--- src/rtl/wb_timeout_intercon_if.sv ---
// ============================================================================
// wb_timeout_intercon_if : Wishbone bus bundle between the CPU, the
//                          watchdog interconnect and its slaves.
// Rev 1.0
// ============================================================================
`default_nettype none

interface wb_timeout_intercon_if #(
  parameter int SLAVES = 5,
  parameter int ADDR_W = 32,
  parameter int DATA_W = 32
);
  logic                     master_STB;
  logic                     master_WE;
  logic [ADDR_W-1:0]        master_ADDR;
  logic [DATA_W-1:0]        master_DAT_I;
  logic [DATA_W-1:0]        master_DAT_O;
  logic                     master_ACK;
  logic                     master_ERR;

  logic [SLAVES-1:0]        slave_STB;
  logic                     slave_WE;
  logic [ADDR_W-1:0]        slave_ADDR;
  logic [DATA_W-1:0]        slave_DAT_O;
  logic [SLAVES*DATA_W-1:0] slave_DAT_I;
  logic [SLAVES-1:0]        slave_ACK;

  // CPU-side view of the bus.
  modport master (
    output master_STB, master_WE, master_ADDR, master_DAT_I,
    input  master_DAT_O, master_ACK, master_ERR
  );

  // Slave-side view of the bus.
  modport slave (
    input  slave_STB, slave_WE, slave_ADDR, slave_DAT_O,
    output slave_DAT_I, slave_ACK
  );

  // Interconnect view: bridges the two sides.
  modport intercon (
    input  master_STB, master_WE, master_ADDR, master_DAT_I,
    output master_DAT_O, master_ACK, master_ERR,
    output slave_STB, slave_WE, slave_ADDR, slave_DAT_O,
    input  slave_DAT_I, slave_ACK
  );
endinterface

`default_nettype wire

--- src/rtl/wb_timeout_intercon.sv ---
// ============================================================================
// wb_timeout_intercon : single-master, N-slave Wishbone interconnect with
//                       registered decode and per-transaction ACK watchdog.
//                       Optional WB_ERR_INT_EN adds a level fault interrupt.
// Rev 1.0
// ============================================================================
`default_nettype none

module wb_timeout_intercon #(
  parameter int                 SLAVES   = 5,
  parameter int                 IDX_W    = 4,
  parameter int                 SEL_LO   = 28,
  parameter int                 ADDR_W   = 32,
  parameter int                 DATA_W   = 32,
  parameter int                 TIMEOUT  = 255,
  parameter logic [DATA_W-1:0]  ERR_DATA = DATA_W'(32'hDEADBEEF)
) (
  input  wire logic               clk,
  input  wire logic               rst,
  wb_timeout_intercon_if.intercon bus,
  output logic [IDX_W-1:0]        fault_idx,
  output logic [7:0]              fault_count,
  input  wire logic               err_clr
`ifdef WB_ERR_INT_EN
  ,
  output logic                    err_int
`endif
);

  localparam int              WD_W    = $clog2(TIMEOUT + 1);
  localparam logic [WD_W-1:0] WD_LAST = WD_W'(TIMEOUT - 1);

  typedef enum logic [1:0] {
    IDLE    = 2'd0,
    BUSY    = 2'd1,
    RESP    = 2'd2,
    RELEASE = 2'd3
  } state_t;

  state_t            state;
  logic [IDX_W-1:0]  idx;
  logic [WD_W-1:0]   wd;
  logic              err_flag;

  logic [IDX_W-1:0]  req_idx;
  logic              req_mapped;
  logic              sel_ack;
  logic [DATA_W-1:0] sel_dat;

  assign req_idx    = bus.master_ADDR[SEL_LO +: IDX_W];
  assign req_mapped = ({1'b0, req_idx} < (IDX_W + 1)'(SLAVES));

  // Only the selected slave's ACK and data are observed; stray ACKs are ignored.
  always_comb begin
    sel_ack = 1'b0;
    sel_dat = '0;
    for (int k = 0; k < SLAVES; k++) begin
      if (idx == IDX_W'(k)) begin
        sel_ack = bus.slave_ACK[k];
        sel_dat = bus.slave_DAT_I[k*DATA_W +: DATA_W];
      end
    end
  end

  always_ff @(posedge clk or posedge rst) begin
    if (rst) begin
      state            <= IDLE;
      idx              <= '0;
      wd               <= '0;
      err_flag         <= 1'b0;
      bus.slave_STB    <= '0;
      bus.slave_WE     <= 1'b0;
      bus.slave_ADDR   <= '0;
      bus.slave_DAT_O  <= '0;
      bus.master_DAT_O <= '0;
      bus.master_ACK   <= 1'b0;
      bus.master_ERR   <= 1'b0;
      fault_idx        <= '0;
      fault_count      <= '0;
`ifdef WB_ERR_INT_EN
      err_int          <= 1'b0;
`endif
    end else begin
      bus.master_ACK <= 1'b0;
      bus.master_ERR <= 1'b0;

      case (state)
        IDLE: begin
          if (bus.master_STB) begin
            bus.slave_WE    <= bus.master_WE;
            bus.slave_ADDR  <= bus.master_ADDR;
            bus.slave_DAT_O <= bus.master_DAT_I;
            idx             <= req_idx;
            wd              <= '0;
            if (req_mapped) begin
              state         <= BUSY;
              err_flag      <= 1'b0;
              bus.slave_STB <= SLAVES'(1) << req_idx;
            end else begin
              // Unmapped: answer straight away with an error.
              state            <= RESP;
              err_flag         <= 1'b1;
              bus.master_ACK   <= 1'b1;
              bus.master_ERR   <= 1'b1;
              bus.master_DAT_O <= ERR_DATA;
            end
          end
        end

        BUSY: begin
          if (sel_ack) begin
            state            <= RESP;
            err_flag         <= 1'b0;
            bus.slave_STB    <= '0;
            bus.master_DAT_O <= sel_dat;
            bus.master_ACK   <= 1'b1;
          end else if (wd == WD_LAST) begin
            state            <= RESP;
            err_flag         <= 1'b1;
            bus.slave_STB    <= '0;
            bus.master_DAT_O <= ERR_DATA;
            bus.master_ACK   <= 1'b1;
            bus.master_ERR   <= 1'b1;
          end else begin
            wd <= wd + 1'b1;
          end
        end

        RESP: begin
          state <= RELEASE;
        end

        RELEASE: begin
          // Hold off until the master lets go so a held strobe cannot re-issue.
          if (!bus.master_STB) begin
            state <= IDLE;
          end
        end

        default: state <= IDLE;
      endcase

      if (err_clr) begin
        fault_count <= '0;
        fault_idx   <= '0;
`ifdef WB_ERR_INT_EN
        err_int     <= 1'b0;
`endif
      end else if (state == RESP && err_flag) begin
        fault_idx <= idx;
        if (fault_count != 8'hFF) begin
          fault_count <= fault_count + 8'd1;
        end
`ifdef WB_ERR_INT_EN
        err_int <= 1'b1;
`endif
      end
    end
  end

endmodule

`default_nettype wire

--- src/flat_wrapper.sv ---
// flat-port wrapper written by rule: the top's interface ports become plain ports
module wb_timeout_intercon_flat 
#(
  parameter int                 SLAVES   = 5,
  parameter int                 IDX_W    = 4,
  parameter int                 SEL_LO   = 28,
  parameter int                 ADDR_W   = 32,
  parameter int                 DATA_W   = 32,
  parameter int                 TIMEOUT  = 255,
  parameter logic [DATA_W-1:0]  ERR_DATA = DATA_W'(32'hDEADBEEF)
)
  (clk, rst, fault_idx, fault_count, err_clr, bus_master_STB, bus_master_WE, bus_master_ADDR, bus_master_DAT_I, bus_master_DAT_O, bus_master_ACK, bus_master_ERR, bus_slave_STB, bus_slave_WE, bus_slave_ADDR, bus_slave_DAT_O, bus_slave_DAT_I, bus_slave_ACK);
  wb_timeout_intercon_if #(.SLAVES(SLAVES), .ADDR_W(ADDR_W), .DATA_W(DATA_W)) bus_i ();
  input  wire logic clk;
  input  wire logic rst;
  output logic [IDX_W-1:0] fault_idx;
  output logic [7:0] fault_count;
  input  wire logic err_clr;
  input wire logic [$bits(bus_i.master_STB)-1:0] bus_master_STB;
  input wire logic [$bits(bus_i.master_WE)-1:0] bus_master_WE;
  input wire logic [$bits(bus_i.master_ADDR)-1:0] bus_master_ADDR;
  input wire logic [$bits(bus_i.master_DAT_I)-1:0] bus_master_DAT_I;
  output wire logic [$bits(bus_i.master_DAT_O)-1:0] bus_master_DAT_O;
  output wire logic [$bits(bus_i.master_ACK)-1:0] bus_master_ACK;
  output wire logic [$bits(bus_i.master_ERR)-1:0] bus_master_ERR;
  output wire logic [$bits(bus_i.slave_STB)-1:0] bus_slave_STB;
  output wire logic [$bits(bus_i.slave_WE)-1:0] bus_slave_WE;
  output wire logic [$bits(bus_i.slave_ADDR)-1:0] bus_slave_ADDR;
  output wire logic [$bits(bus_i.slave_DAT_O)-1:0] bus_slave_DAT_O;
  input wire logic [$bits(bus_i.slave_DAT_I)-1:0] bus_slave_DAT_I;
  input wire logic [$bits(bus_i.slave_ACK)-1:0] bus_slave_ACK;
  assign bus_i.master_STB = bus_master_STB;
  assign bus_i.master_WE = bus_master_WE;
  assign bus_i.master_ADDR = bus_master_ADDR;
  assign bus_i.master_DAT_I = bus_master_DAT_I;
  assign bus_master_DAT_O = bus_i.master_DAT_O;
  assign bus_master_ACK = bus_i.master_ACK;
  assign bus_master_ERR = bus_i.master_ERR;
  assign bus_slave_STB = bus_i.slave_STB;
  assign bus_slave_WE = bus_i.slave_WE;
  assign bus_slave_ADDR = bus_i.slave_ADDR;
  assign bus_slave_DAT_O = bus_i.slave_DAT_O;
  assign bus_i.slave_DAT_I = bus_slave_DAT_I;
  assign bus_i.slave_ACK = bus_slave_ACK;
  wb_timeout_intercon #(.SLAVES(SLAVES), .IDX_W(IDX_W), .SEL_LO(SEL_LO), .ADDR_W(ADDR_W), .DATA_W(DATA_W), .TIMEOUT(TIMEOUT), .ERR_DATA(ERR_DATA)) u_core (.clk(clk), .rst(rst), .bus(bus_i), .fault_idx(fault_idx), .fault_count(fault_count), .err_clr(err_clr));
endmodule
--- config.mk ---
export PLATFORM = asap7
export DESIGN_NAME = wb_timeout_intercon_flat
export DESIGN_NICKNAME = d
export VERILOG_FILES = /design/src/rtl/wb_timeout_intercon_if.sv /design/src/rtl/wb_timeout_intercon.sv /design/src/flat_wrapper.sv
export SDC_FILE = /design/constraint.sdc
export NUM_CORES = 1
export LEC_CHECK = 0
export BUFFER_PORTS_ARGS = -buffer_cell BUFx3_ASAP7_75t_R
export CAP_MARGIN = 5
export CORE_MARGIN = 1
export CORE_UTILIZATION = 54
export CORNER = TC
export DETAILED_ROUTE_END_ITERATION = 10
export GPL_TIMING_DRIVEN = 1
export HOLD_SLACK_MARGIN = 3.0
export PLACE_DENSITY = 0.94
export SLEW_MARGIN = 15
export SYNTH_ARGS = -nofsm -noshare
export SYNTH_HDL_FRONTEND = slang
export SYNTH_SLANG_ARGS = --single-unit
--- constraint.sdc ---
# times in ps, capacitances in fF
create_clock -name clk -period 1160 [get_ports clk]
set_input_delay 174 -clock clk [delete_from_list [all_inputs] [get_ports clk]]
set_output_delay 174 -clock clk [all_outputs]
set_load 1 [all_outputs]
==> impl_metrics.tcl, run 1 <==
set metrics [dict create \
    status "complete, no violations" \
    synth_top_cell_by_area "DFFASRHQNx1" \
    fin_cells 1285 \
    cts_tree "built" \
    whs_path_depth 1 \
    grt_use_total_pct 13.9 \
    r2r_end "u_core.bus.master_ERR$_DFF_PP0_" \
    crit_buf_inv 2 \
    clockRootBuffer "BUFx4" \
    postCtsSetupBuffers 0 \
    routedWlPerCell_microns 2.25 \
    start_kind "flop" \
    vias 8988 \
    yosysSeqAreaShare_pct 46.9 \
    gp_congestion 0.618 \
    tightest_slew_ps 261 \
    fin_worst_skew_ps 6.61 \
    cts_resized 0 \
    grt_pass1_wl_mm 4.37 \
    r2r_slack_ps 577 \
    dp_hpwl_mm 2.23 \
    period_needed_ps 585 \
    n_antenna_cell 0 \
    insertion_delay_ps 84 \
    p_leak_nw 120 \
    floorplan.core_area_sq_um 185 \
    crit_required_ps 986 \
    rsz0062_at_grt "no" \
    hold_path_end "u_core.bus.master_DAT_O[8]$_DFFE_PP0P_" \
    die_x_microns 15.8 \
    peakVddDrop_mv 1.69 \
    drt-initial-drc-count 322 \
    critPathMaxStageDelay_ps 143 \
    drive_above_1_share_pct 51.4 \
    path_max_fanout 29 \
    yosys_warnings 1 \
    setup_viol 0 \
    grt_pass1_vias 8446 \
    end_kind "primary output" \
    arrival_ps 411 \
    rows 50 \
    dr.pass1.iters 6 \
    relSlewSlack_pct 18.4 \
    finalMaxSlewViolations 0 \
    hold_buffers 0 \
    grt_max_degree 78 \
    worstPathCellList "INVx1, BUFx3" \
    syn_area_sq_um 103 \
    ys_ff_latch 127 \
    dp_cells 1254 \
    drc 0 \
    placed_area_sq_um 138 \
    synth_cells 721 \
    cts_sinks 127 \
    p_per_area_nw_per_um2 4790 \
    critPathSlowestCell "DFFASRHQNx1" \
    hold_path.startpoint "u_core.bus.master_DAT_O[8]$_DFFE_PP0P_" \
    die_y_microns 15.8 \
    synth_area_leaders "DFFASRHQNx1, OA21x2, INVx1" \
    final_util_pct 77.1 \
    r2r-start "u_core.idx[2]$_DFFE_PP0P_" \
    synth_top_area_share_pct 46.9 \
    gr-total-overflow 0 \
    syn_avg_cell_area_sq_um 0.142 \
    fin_area_sq_um 143 \
    cts.htree.levels 4 \
    clkTransAtPathRegs_ps 15 \
    die-area_sq_um 249 \
    ant_nets 0 \
    drt_wl_total_mm 2.89 \
    cap_viol_max_count 0 \
    vias_per_cell 6.99 \
    io_pins 350 \
    synth.distinct_cells 33 \
    nets 1407 \
    numCtsBuffers 17 \
    r2r_cells 6 \
    power_mw 0.684 \
    syn_to_final_growth_pct 39.2 \
    whs_ps 56.8 \
    tns_ps 0 \
    hp-class "reg -> reg" \
    post-place-ws_ps 592 \
    crit_type "reg -> out" \
    fin_ws_ps 575 \
    place.port_buffers 349 \
    start_util_pct 55.4 \
    fin_crit_sh_pct 50.4 \
    hold_viol_final 0 \
    clockBufferDepth 2 \
    max_freq_ghz 1.71 \
    cp_top_family "buffers and inverters" \
]
[how the worst max path moves through the flow]
stage                                   start  slack, ps  cells after the start                               to
CTS                 u_core.idx[2]$_DFFE_PP0P_        581                      2               bus_slave_ADDR[30]
global placement    u_core.idx[2]$_DFFE_PP0P_        604                      6  u_core.bus.master_ERR$_DFF_PP0_
detailed placement  u_core.idx[2]$_DFFE_PP0P_        592                      6  u_core.bus.master_ERR$_DFF_PP0_
global route        u_core.idx[2]$_DFFE_PP0P_        564                      2               bus_slave_ADDR[30]
finish              u_core.idx[2]$_DFFE_PP0P_        575                      2               bus_slave_ADDR[30]
floorplan                                 rst        644                      1  u_core.bus.master_ACK$_DFF_PP0_
[report_power, final]
part | switching (mW) | leakage (nW) | internal [mW] | total, mW
clock network | 0.0555 | 6.66 | 0.0695 | 0.125
logic | 0.156 | 90.1 | 0.181 | 0.337
registers | 0.0291 | 22.8 | 0.193 | 0.222
total | 0.241 | 120 | 0.443 | 0.684
[sequential cells by signal, indices dropped and copies added (netlist names)]
signal,flops
u_core.idx,3
u_core.bus.master_DAT_O,32
u_core.bus.slave_WE,1
u_core.bus.master_ERR,1
u_core.wd,8
u_core.err_flag,1
u_core.bus.master_ACK,1
u_core.bus.slave_DAT_O,32
u_core.bus.slave_ADDR,29
u_core.fault_count,8
u_core.bus.slave_STB,5
u_core.fault_idx,4
u_core.state,2
[cell families (layout without fill, tap and decap cells)]
| group | Yosys count | count (layout) | share of synthesized area, % |
|---|---|---|---|
| flip-flops | 127 | 127 | 46.9 |
| AND/OR/NAND/NOR | 157 | 157 | 13.9 |
| XOR/XNOR | 3 | 3 | 0.469 |
| other | 1 | 127 | 0.0426 |
| AO/OA/AOI/OAI | 251 | 251 | 29.1 |
| buffers and inverters | 182 | 520 | 9.62 |
[routing by layer]
| metal | vias to the layer above | track usage [%] | wire (microns) |
|---|---|---|---|
| M1 | 3250 | - | - |
| M2 | 4674 | 28.9 | 827 |
| M3 | 873 | 26.3 | 1300 |
| M4 | 189 | 8.75 | 591 |
| M5 | 2 | 4.89 | 180 |
| M6 | 0 | 0 | 0 |
| M7 | - | 0 | 0 |
[worst reg2reg max path: cells and delay by family, from the launching register on]
family / cells / stage delay [ps]
AO/OA/AOI/OAI: 4 / 276
buffers and inverters: 1 / 127
flip-flops: 1 / 143
AND/OR/NAND/NOR: 1 / 21
[final cells by class]
| class | count | area, sq um |
|---|---|---|
| sequential | 127 | 48.1 |
| multi-input combinational | 411 | 44.5 |
| fill | 838 | 42.4 |
| timing repair buffer | 354 | 31.0 |
| inverter | 135 | 5.99 |
| tie | 127 | 5.55 |
| clock buffer | 19 | 3.65 |
| tap | 100 | 2.92 |
| clock inverter | 12 | 1.06 |
[synthesized netlist by cell type]
library cell and number:
INVx1 133, DFFASRHQNx1 127, OA21x2 74, OR2x2 66
BUFx2 42, AND2x2 36, AO21x1 34, AO32x1 26
OA22x2 24, AO22x1 21, AO221x1 20, NAND2x1 14
AOI21x1 13, OAI21x1 13, AND3x1 11, OR4x1 9
AO222x2 8, OAI22x1 8, OR3x1 8, NOR2x1 6
OA211x2 6, BUFx6f 4, OR5x1 4, XNOR2x2 3
AO31x2 2, INVx3 2, AND4x1 1, AND4x2 1
AOI211x1 1, AOI22x1 1, BUFx12f 1, NAND3x2 1
TIEHIx1 1
[cell usage in the layout (no fill, tap or decap), drive strengths merged, types with 11 or more instances in the layout]
cell type  netlist  routed
OA22            24      24
OR2             66      66
AND2            36      36
OAI21           13      13
AO32            26      26
AO221           20      20
DFFASRHQN      127     127
AOI21           13      13
OA21            74      74
TIEHI            1     127
AO21            34      34
AND3            11      11
AO22            21      21
INV            135     147
NAND2           14      14
BUF             47     373
(Power assumes the default switching activity.)
==> inputs of run 2 (changes only) <==
- CORE_UTILIZATION: 54 -> 50
- PLACE_DENSITY: 0.94 -> 0.88
- clock period: 1160 -> 546 ps (I/O delays scaled with it)
==> impl_metrics.tcl, run 2 (synthesis gave the netlist of run 1 again) <==
set metrics [dict create \
    start_kind "flop" \
    power_switching_mw 0.509 \
    clockRootBuffer "BUFx4" \
    fin_cells 1292 \
    clockBufferDepth 2 \
    status "complete, no violations" \
    m2_usage_pct 27.2 \
    vias_per_cell 6.98 \
    power.switching_fraction_pct 34.9 \
    startpoint "u_core.idx[0]$_DFFE_PP0P_" \
    peakVddDrop_mv 3.36 \
    grt_pass1_vias 8338 \
    place.port_buffers 349 \
    vias 9023 \
    nets 1410 \
    tns_ps 0 \
    tightest_slew_ps 240 \
    cts_tree "built" \
    end_kind "flop" \
    dr.pass1.iters 4 \
    reg.largest.list "u_core.bus.master_DAT_O (32), u_core.bus.slave_DAT_O (32), u_core.bus.slave_ADDR (29)" \
    final-seq-area_sq_um 48.1 \
    layout_common_cells "BUFx3, INVx1, DFFASRHQNx1, TIEHIx1, OA21x2" \
    cts_resized 0 \
    postCtsSetupBuffers 0 \
    p_clk_share_pct 18.9 \
    die_x_microns 16.3 \
    gr-total-overflow 0 \
    io_pins 350 \
    cts.htree.levels 4 \
    hold_path_end "u_core.fault_count[1]$_DFFE_PP0P_" \
    combPwrFrac_pct 49.5 \
    arrival_ps 518 \
    path_max_fanout 33 \
    hold_path.startpoint "err_clr" \
    r2r_cells 7 \
    hp-class "in -> reg" \
    finalMaxSlewViolations 0 \
    routedWlPerCell_microns 2.26 \
    intPower_mw 0.950 \
    start_util_pct 51.3 \
    rsz0062_at_grt "no" \
    busiest_layer "M2" \
    insertion_delay_ps 83 \
    relSlewSlack_pct 24.9 \
    max_freq_ghz 2.20 \
    dp_cells 1261 \
    hold_buffers 0 \
    syn_to_final_growth_pct 39.8 \
    n_antenna_cell 0 \
    grt_max_degree 74 \
    mostFrequentLayoutCell "BUFx3" \
    dp_hpwl_mm 2.24 \
    crit_required_ps 609 \
    drive_above_1_share_pct 51.5 \
    die_y_microns 16.3 \
    fin_worst_skew_ps 4.92 \
    drt-initial-drc-count 270 \
    grt_pass1_wl_mm 4.40 \
    r2r_slack_ps 91 \
    drt_wl_total_mm 2.91 \
    n_fill_cell 1005 \
    die-area_sq_um 266 \
    power_mw 1.46 \
    period_needed_ps 455 \
    setup_viol 0 \
    whs_ps 12.4 \
    seq_power_share_pct 31.6 \
    hold_viol_final 0 \
    r2r_end "u_core.bus.master_DAT_O[26]$_DFFE_PP0P_" \
    multiInputGateArea_sq_um 44.5 \
    fin_crit_sh_pct 83.3 \
    p_per_area_nw_per_um2 10200 \
    gp_congestion 0.597 \
    rows 52 \
    grt_use_total_pct 13.0 \
    use_m3_pct 24.9 \
    drc 0 \
    cap_viol_max_count 0 \
    ant_nets 0 \
    whs_path_depth 2 \
    crit_type "reg -> reg" \
    use_m4_pct 7.48 \
    clkTransAtPathRegs_ps 15 \
    floorplan.core_area_sq_um 200 \
    numCtsBuffers 17 \
    p_leak_nw 120 \
    r2r-start "u_core.idx[0]$_DFFE_PP0P_" \
    cts_sinks 127 \
]
-- run 2: cell types whose count changed in the layout (fill, tap and decap cells not counted) --
cell / before / now
BUFx10: 17 / 18
INVx5: 4 / 7
INVx4: 5 / 0
INVx3: 6 / 7
BUFx6f: 0 / 1
BUFx3: 354 / 356
-- run 2: through the flow --
| step | cell area (sq um) | utilization (%) | setup slack (ps) |
|---|---|---|---|
| 6_report | 143 | 71.6 | 91.1 |
| 2_1_floorplan | 108 | - | 122 |
| 3_5_place_dp | 139 | 69.2 | 102 |
| 4_1_cts | 143 | 71.6 | 98.3 |
| 5_1_grt | 143 | 71.6 | 79.7 |
| 3_3_place_gp | 139 | 69.2 | 109 |
-- run 2: worst max path at each step --
stage,end,slack (ps),depth (start not counted)
finish,u_core.bus.master_DAT_O[26]$_DFFE_PP0P_,91,7
CTS,u_core.bus.master_DAT_O[1]$_DFFE_PP0P_,98,7
global route,u_core.bus.master_DAT_O[23]$_DFFE_PP0P_,80,7
detailed placement,u_core.bus.master_DAT_O[7]$_DFFE_PP0P_,102,7
floorplan,u_core.bus.master_ACK$_DFF_PP0_,122,1
global placement,u_core.bus.master_DAT_O[9]$_DFFE_PP0P_,109,7
-- run 2: power by group through the flow --
stage / clock network (mW) / logic (mW) / registers [mW]
floorplan: 0 / 0.523 / 0.453
global placement: 0 / 0.715 / 0.464
detailed placement: 0 / 0.719 / 0.467
CTS: 0.278 / 0.723 / 0.462
global route: 0.287 / 0.755 / 0.467
finish: 0.276 / 0.723 / 0.461
-- run 2: worst max-delay path: stages, from the launching register on --
cell and delay (ps):
DFFASRHQNx1 97, INVx3 28, AND4x2 76, AOI22x1 36, NAND3x2 54, AO32x1 34
BUFx3 54, OA22x2 41
-- run 2: final cells by class --
class	instances	share of cell area (%)
inverter	135	4.18
timing repair buffer	357	21.8
clock buffer	20	2.68
tie	127	3.87
tap	104	2.11
sequential	127	33.6
multi-input combinational	411	31.1
clock inverter	11	0.702
-- run 2: metal layers --
layer,wire [microns],up-vias
M1,-,3256
M2,885,4654
M3,1310,907
M4,534,198
M5,187,6
M6,0,2
M7,0,-
==> inputs of run 3 (changes only) <==
- clock period: 546 -> 450 ps (I/O delays scaled with it)
==> impl_metrics.tcl, run 3 (synthesis gave the netlist of run 1 again) <==
set metrics [dict create \
    grt_pass1_wl_mm 4.49 \
    hold_buffers 5 \
    peakVddDrop_mv 4.65 \
    vias_per_cell 7.01 \
    layout_common_cells "BUFx3, INVx1, DFFASRHQNx1, TIEHIx1, OA21x2" \
    grt_pass1_vias 8417 \
    floorplan.core_area_sq_um 200 \
    final-seq-area_sq_um 48.1 \
    gr-total-overflow 0 \
    cts_tree "built" \
    tns_ps 0 \
    max_freq_ghz 2.51 \
    gp_congestion 0.616 \
    finalMaxSlewViolations 0 \
    fin_worst_skew_ps 5.45 \
    numCtsBuffers 17 \
    worstPathCellList "BUFx3, AND3x1, OAI21x1, NAND3x2, AO32x1, BUFx3, OA22x2" \
    mostFrequentLayoutCell "BUFx3" \
    start_util_pct 51.3 \
    critPathSlowestCell "DFFASRHQNx1" \
    ant_nets 0 \
    hold_viol_final 0 \
    end_kind "flop" \
    rows 52 \
    clockBufferDepth 2 \
    cts.htree.levels 4 \
    fin_ws_ps 51.9 \
    nets 1419 \
    multiInputGateArea_sq_um 44.5 \
    post-place-ws_ps 60.9 \
    crit_buf_inv 2 \
    reg.largest.list "u_core.bus.master_DAT_O (32), u_core.bus.slave_DAT_O (32), u_core.bus.slave_ADDR (29)" \
    die_y_microns 16.3 \
    cpMostUsedCell "BUFx3" \
    io_pins 350 \
    crit_type "reg -> reg" \
    fin_crit_sh_pct 88.5 \
    vias 9129 \
    clkTransAtPathRegs_ps 17 \
    n_antenna_cell 0 \
    syn_to_final_growth_pct 42.3 \
    arrival_ps 461 \
    setup_viol 0 \
    period_needed_ps 398 \
    crit_required_ps 513 \
    cp_top_family "buffers and inverters" \
    start_kind "flop" \
    path_max_fanout 37 \
    cts_resized 0 \
    drt-initial-drc-count 205 \
    die_x_microns 16.3 \
    cts_sinks 127 \
    critPathMaxStageDelay_ps 66 \
    place.port_buffers 349 \
    clockRootBuffer "BUFx4" \
    drc 0 \
    dr.pass1.iters 5 \
    grt_max_degree 86 \
    n_fill_cell 956 \
    grt_use_total_pct 13.4 \
    insertion_delay_ps 84 \
    status "complete, no violations" \
    drive_above_1_share_pct 51.9 \
    p_per_area_nw_per_um2 12300 \
    p_leak_nw 122 \
    relSlewSlack_pct 37.0 \
    rsz0062_at_grt "no" \
    postCtsSetupBuffers 0 \
    drt_wl_total_mm 2.99 \
    cap_viol_max_count 0 \
    hp-class "in -> async" \
    dp_hpwl_mm 2.28 \
    die-area_sq_um 266 \
    routedWlPerCell_microns 2.29 \
    tightest_slew_ps 202 \
]
run 3: changes by cell type in the layout (fill, tap and decap cells not counted), sizes merged:
cell,change
BUF,+8
CKINVDC,+7
INV,-5
run 3: metrics by stage:
step	cell area [sq um]	std cells	utilization, %	total power [mW]	hold slack [ps]
2_1_floorplan	108	847	-	1.18	54.8
3_3_place_gp	139	1265	69.4	1.43	56.2
3_5_place_dp	139	1265	69.4	1.44	57.2
4_1_cts	146	1302	72.9	1.80	6.51
5_1_grt	146	1302	72.9	1.86	4.28
6_report	146	1302	72.9	1.80	2.97
run 3: metal layers:
layer | track usage (%) | routed length, microns
M7 | 0 | 0
M6 | 0 | 0
M5 | 5.15 | 187
M4 | 7.63 | 552
M3 | 25.4 | 1340
M2 | 28.4 | 908
run 3: final cells by class:
class / instances / area share (%)
flip-flops and latches: 127 / 33.0
multi-input cells: 411 / 30.5
repair buffers: 366 / 22.0
inverters: 135 / 4.10
tie cells: 127 / 3.80
clock buffers: 19 / 2.57
well taps: 104 / 2.08
clock inverters: 13 / 1.98
run 3: report_power, final:
group          internal, mW  switching (mW)
Combinational         0.471           0.416
Sequential            0.496          0.0623
Clock                 0.191           0.163
Total                  1.16           0.641
run 3: worst paths after layout:
| check | from | end | slack, ps | cells after the start |
|---|---|---|---|---|
| worst max-delay path | u_core.idx[1]$_DFFE_PP0P_ | u_core.bus.master_DAT_O[12]$_DFFE_PP0P_ | 52 | 7 |
| worst min-delay path | rst | u_core.bus.master_DAT_O[24]$_DFFE_PP0P_ | 3 | 2 |
| worst max register to register | u_core.idx[1]$_DFFE_PP0P_ | u_core.bus.master_DAT_O[12]$_DFFE_PP0P_ | 52 | 7 |
| worst min register to register | u_core.bus.slave_STB[3]$_DFFE_PP0P_ | u_core.bus.slave_STB[3]$_DFFE_PP0P_ | 56 | 1 |
| max in group asynchronous | rst | u_core.bus.slave_ADDR[12]$_DFFE_PP0P_ | 282 | 3 |
| min in group clk | bus_master_ADDR[28] | u_core.bus.slave_STB[2]$_DFFE_PP0P_ | 10 | 3 |
